$ cat src/rtl/affine_sched_addr_gen.sv
// Affine loop-nest address generator with an affine issue schedule, valid/ready
// handshake, start/done control and optional automatic repeat.
module affine_sched_addr_gen #(
  parameter int unsigned NUM_DIMS = 6,
  parameter int unsigned ADDR_W   = 16,
  parameter int unsigned CNT_W    = 16,
  parameter int unsigned CYC_W    = 16,
  parameter int unsigned DIM_W    = $clog2(NUM_DIMS + 1)
) (
  input  logic                              clk,
  input  logic                              rst,
  input  logic                              clk_en,
  input  logic                              flush,
  input  logic                              start,
  input  logic                              repeat_mode,
  input  logic [DIM_W-1:0]                  dimensionality,
  input  logic [NUM_DIMS-1:0][CNT_W-1:0]    ranges,
  input  logic [NUM_DIMS-1:0][ADDR_W-1:0]   strides,
  input  logic [ADDR_W-1:0]                 starting_addr,
  input  logic [NUM_DIMS-1:0][CYC_W-1:0]    sched_strides,
  input  logic [CYC_W-1:0]                  sched_offset,
  input  logic                              ready,
  output logic [ADDR_W-1:0]                 addr_out,
  output logic                              valid_out,
  output logic                              busy,
  output logic                              done
);

  typedef enum logic [1:0] {IDLE, RUN, DONE} state_t;

  state_t                            state, state_next;
  logic [NUM_DIMS-1:0][CNT_W-1:0]    cnt;
  logic [NUM_DIMS-1:0][ADDR_W-1:0]   addr_loc;
  logic [NUM_DIMS-1:0][CYC_W-1:0]    sched_loc;
  logic [CYC_W-1:0]                  cycle_cnt;
  logic [CYC_W-1:0]                  sched_time;
  logic [DIM_W-1:0]                  dim_eff;
  logic [NUM_DIMS-1:0]               active;
  logic [NUM_DIMS-1:0]               at_max;
  logic [NUM_DIMS-1:0]               upd;
  logic [CNT_W-1:0]                  range_m1;
  logic                              carry;
  logic                              last;
  logic                              step;
  logic                              stall;

  // Active-dim mask, carry chain, address and schedule sums
  always_comb begin
    dim_eff    = (dimensionality > DIM_W'(NUM_DIMS)) ? DIM_W'(NUM_DIMS) : dimensionality;
    active     = '0;
    at_max     = '0;
    upd        = '0;
    range_m1   = '0;
    carry      = 1'b1;
    last       = 1'b1;
    addr_out   = starting_addr;
    sched_time = sched_offset;
    for (int unsigned d = 0; d < NUM_DIMS; d++) begin
      active[d] = (DIM_W'(d) < dim_eff);
      range_m1  = (ranges[d] == '0) ? '0 : ranges[d] - CNT_W'(1);
      at_max[d] = (cnt[d] == range_m1);
      if (active[d]) begin
        upd[d]     = carry;
        carry      = carry & at_max[d];
        last       = last & at_max[d];
        addr_out   = addr_out + addr_loc[d];
        sched_time = sched_time + sched_loc[d];
      end
    end
  end

  assign valid_out = clk_en & (state == RUN) & (cycle_cnt >= sched_time);
  assign step      = valid_out & ready;
  assign stall     = valid_out & ~ready;

  always_ff @(posedge clk or posedge rst) begin
    if (rst) state <= IDLE;
    else     state <= state_next;
  end

  always_comb begin
    state_next = state;
    if (clk_en) begin
      if (flush) begin
        state_next = IDLE;
      end else begin
        case (state)
          IDLE, DONE: if (start) state_next = RUN;
          RUN:        if (step && last && !repeat_mode) state_next = DONE;
          default:    state_next = IDLE;
        endcase
      end
    end
  end

  // Iteration counters, locs and cycle counter; anything outside an ongoing
  // RUN (including the pass-final step) holds them at zero.
  always_ff @(posedge clk or posedge rst) begin
    if (rst) begin
      cnt       <= '0;
      addr_loc  <= '0;
      sched_loc <= '0;
      cycle_cnt <= '0;
      busy      <= 1'b0;
      done      <= 1'b0;
    end else if (clk_en) begin
      busy <= (state_next == RUN);
      done <= (state_next == DONE);
      if (flush || (state != RUN) || (step && last)) begin
        cnt       <= '0;
        addr_loc  <= '0;
        sched_loc <= '0;
        cycle_cnt <= '0;
      end else if (!stall) begin
        cycle_cnt <= cycle_cnt + CYC_W'(1);
        if (step) begin
          for (int unsigned d = 0; d < NUM_DIMS; d++) begin
            if (upd[d]) begin
              if (at_max[d]) begin
                cnt[d]       <= '0;
                addr_loc[d]  <= '0;
                sched_loc[d] <= '0;
              end else begin
                cnt[d]       <= cnt[d] + CNT_W'(1);
                addr_loc[d]  <= addr_loc[d] + strides[d];
                sched_loc[d] <= sched_loc[d] + sched_strides[d];
              end
            end
          end
        end
      end
    end
  end

endmodule
$ cat config.mk
export PLATFORM = asap7
export DESIGN_NAME = affine_sched_addr_gen
export DESIGN_NICKNAME = d
export VERILOG_FILES = /design/src/rtl/affine_sched_addr_gen.sv
export SDC_FILE = /design/constraint.sdc
export NUM_CORES = 2
export LEC_CHECK = 0
export ABC_AREA = 1
export BUFFER_PORTS_ARGS = -buffer_cell BUFx2_ASAP7_75t_R
export CAP_MARGIN = 20
export CORE_MARGIN = 2
export CORE_UTILIZATION = 40
export CORNER = TC
export DETAILED_ROUTE_END_ITERATION = 8
export SYNTH_ARGS = -nofsm -noshare
export SYNTH_HDL_FRONTEND = slang
export SYNTH_SLANG_ARGS = --single-unit
$ cat constraint.sdc
# times in ps, capacitances in fF
create_clock -name clk -period 3310 [get_ports clk]
set_input_delay 827.5 -clock clk [delete_from_list [all_inputs] [get_ports clk]]
set_output_delay 827.5 -clock clk [all_outputs]
set_load 2 [all_outputs]
==> results.md <==
* Mean Syn Cell Area at 0.120 sq um
* Share of cells above drive strength 1 at 26.8%
* # Post-CTS Setup Buffers at 0
* Status: finished, final reports clean
* Tot GR Track Use at 8.50%
* Sequential share of the synthesized area at 18.9%
* Final hold vios at 0
* Via count at 41926
* CTS tree: built
* Die Width at 43.3 microns
* Root Driver: BUFx8
* Clock sinks at 308
* Leading cell types in the layout, fill and taps excluded: NAND2x1, INVx1, NOR2x1
* R2R Setup Slk at 1285 ps
* Post-DP HPWL at 10.9 mm
* Clock Latency Late Sink at 102 ps
* Nets@finish at 6133
* Sw frac at 46.5%
* Gate power share at 58.8%
* Vias per std cell at 6.92
* Starting Density at 40.5%
* Pint at 0.236 mW
* Synth Warn # at 1
* Slowest cell on crit path: FAx1
* Psw at 0.205 mW
* Detailed-route wire length per cell at 2.22 microns
* Largest net degree at the start of global routing at 113
* Vias in the first global route at 38349
* CTS resizes at 0
* I/O pin count at 349
* Fill count at 8053
* Max_cap viols at 0
* CTS Buf Count at 23
* Core ar. at 0.00152 sq mm
* FF+latch count, synth at 308
* Max Clk Rate at 316 MHz
* Top_reg_cell synth: DFFASRHQNx1
* Grt ovf at 0
* Max IR drop VDD at 368 uV
* Worst-path clk slew at 15 ps
* CP arrival at 2338 ps
* WP data required at 2483 ps
* Row count at 144
* CP max FO at 33
* 1st-iter DRT viols at 647
* Final wirelength at 13.5 mm
* Mapped Area at 618 sq um
* Pwr per Cell Area at 667 mW/mm^2
* DRC at 0
* Slew headroom at 12.7%
* First-pass GRT wire length at 20.6 mm
* Routability Congestion at 0.576
* Diodes inserted at 0
* Final hold slack at 62.3 ps
* Setup TNS at 0 ps
* Crit Path Category: in -> out
* Syn Inst Count at 5140
* Hold_buf cts at 0
* Crit-path max cell delay at 68 ps
* Total die area at 0.00188 sq mm
* Area grow syn2layout at 7.06%
* Leakage at 495 nW
* TritonRoute pass-1 iters at 4
* CP Capture Type: output port
* Synth unique cells at 50
* Longest Clk Path Bufs at 3
* RSZ-0062 raised after global routing: no
* Clock share of power at 22.8%
* CP dominant cell by count: FAx1
* FFs w/ async S/R, synth at 100%
* ANT nets after route at 0
* H-Tree Depth at 1
* Most common cell after layout, fill and taps aside: NAND2x1
* Minimum clock period after layout at 3165 ps
* Die span in y at 43.3 microns
* Hold Crit Class: reg -> reg
* Final Setup Violations at 0
* Max Slew Vio Count at 0
* Worst Max-Slew Pin Slew at 279 ps
* Skew final at 13.1 ps
* I/O Buffers at 348
* Period utilisation layout at 95.6%
* Flop pwr share at 18.4%
* Startpoint types: input pin
-- cell usage after synthesis (11+ instances only) --
cell type / number / area (sq um)
AND2x2: 212 / 18.5
AND3x1: 69 / 6.04
AO21x1: 260 / 22.7
AO221x1: 17 / 2.48
AO22x1: 30 / 3.94
AOI21x1: 203 / 23.7
BUFx12f: 11 / 2.89
BUFx2: 83 / 6.05
BUFx3: 21 / 1.84
BUFx4f: 13 / 1.52
BUFx6f: 29 / 4.23
DFFASRHQNx1: 308 / 117
FAx1: 120 / 24.5
INVx1: 740 / 32.4
INVx2: 11 / 0.642
MAJx2: 29 / 3.81
NAND2x1: 1039 / 90.9
NAND2x2: 14 / 2.04
NAND3x1: 38 / 6.09
NOR2x1: 524 / 45.8
NOR3x1: 197 / 31.6
NOR3x2: 50 / 14.6
OA21x2: 133 / 13.6
OA22x2: 42 / 6.12
OAI21x1: 223 / 26.0
OR2x2: 23 / 2.01
OR3x1: 35 / 3.06
OR4x1: 16 / 1.63
XNOR2x2: 149 / 23.9
XOR2x2: 402 / 64.5
-- cells by family (layout without fill, tap and decap cells) --
group | after synthesis | count (layout) | share of synthesized area (%)
buffers and inverters | 935 | 1188 | 8.61
AOI/OAI and AO/OA | 951 | 951 | 17.0
other | 1 | 308 | 0.00708
adders and majority gates | 149 | 149 | 4.58
xor gates and xnor gates | 556 | 556 | 14.4
and+or+nand+nor | 2240 | 2240 | 36.5
DFF | 308 | 308 | 18.9
-- sequential cells by signal (all words and copies together), names as in the netlist --
name,count
done,1
addr_loc,96
cycle_cnt,16
sched_loc,96
state,2
cnt,96
busy,1
-- metal layers --
metal  track usage (%)  wire length (microns)  vias to the layer above
M7                   0                      0                        -
M6                   0                      5                        0
M5                2.00                    569                        2
M4                2.04                   1060                      229
M3                16.2                   6100                     1523
M2                21.3                   5730                    23593
M1                   -                      -                    16579
-- final timing paths --
kind | start | endpoint | cells past startpoint
worst max register to register | sched_loc[0]$_DFFE_PP0P_ | cnt[26]$_DFFE_PP0P_ | 55
min in group asynchronous | rst | cnt[35]$_DFFE_PP0P_ | 2
worst min register to register | done$_DFFE_PP0P_ | done$_DFFE_PP0P_ | 1
worst max-delay path | dimensionality[2] | valid_out | 49
max in group asynchronous | rst | cnt[71]$_DFFE_PP0P_ | 4
worst min-delay path | done$_DFFE_PP0P_ | done$_DFFE_PP0P_ | 1
-- stage by stage --
step / cell area (sq um) / power [mW] / setup slack, ps / util [%] / cells
2_1_floorplan: 631 / 0.313 / 277 / - / 5447
3_3_place_gp: 652 / 0.341 / 159 / 42.8 / 6015
3_5_place_dp: 652 / 0.343 / 146 / 42.8 / 6019
4_1_cts: 662 / 0.445 / 143 / 43.4 / 6061
5_1_grt: 662 / 0.462 / 63.5 / 43.4 / 6061
6_report: 662 / 0.441 / 145 / 43.4 / 6061
-- cell type report --
type,count,area (sq um),share of cell area (%)
Tap cell,361,10.5,1.59
Multi-Input combinational cell,3896,448,67.7
Tie cell,308,13.5,2.04
Clock inverter,12,1.15,0.174
Timing Repair Buffer,392,30.4,4.59
Inverter,754,33.3,5.04
Sequential cell,308,117,17.6
Clock buffer,30,8.02,1.21
-- critical path, delay by kind of cell --
kind                     cells  cell delay [ps]
adder cells (fa/ha/maj)     14              618
AND/OR/NAND/NOR             13              313
AO/OA/AOI/OAI               10              264
buffers and inverters       11              263
XOR/XNOR                     1               32
-- power groups by stage --
stage / registers (mW) / logic, mW / clock network [mW]
6_report: 0.0814 / 0.259 / 0.101
4_1_cts: 0.0815 / 0.261 / 0.103
3_5_place_dp: 0.0831 / 0.260 / 0
3_3_place_gp: 0.0830 / 0.258 / 0
2_1_floorplan: 0.0812 / 0.232 / 0
5_1_grt: 0.0818 / 0.273 / 0.107
Note: power is estimated with default switching activity, not from simulation.
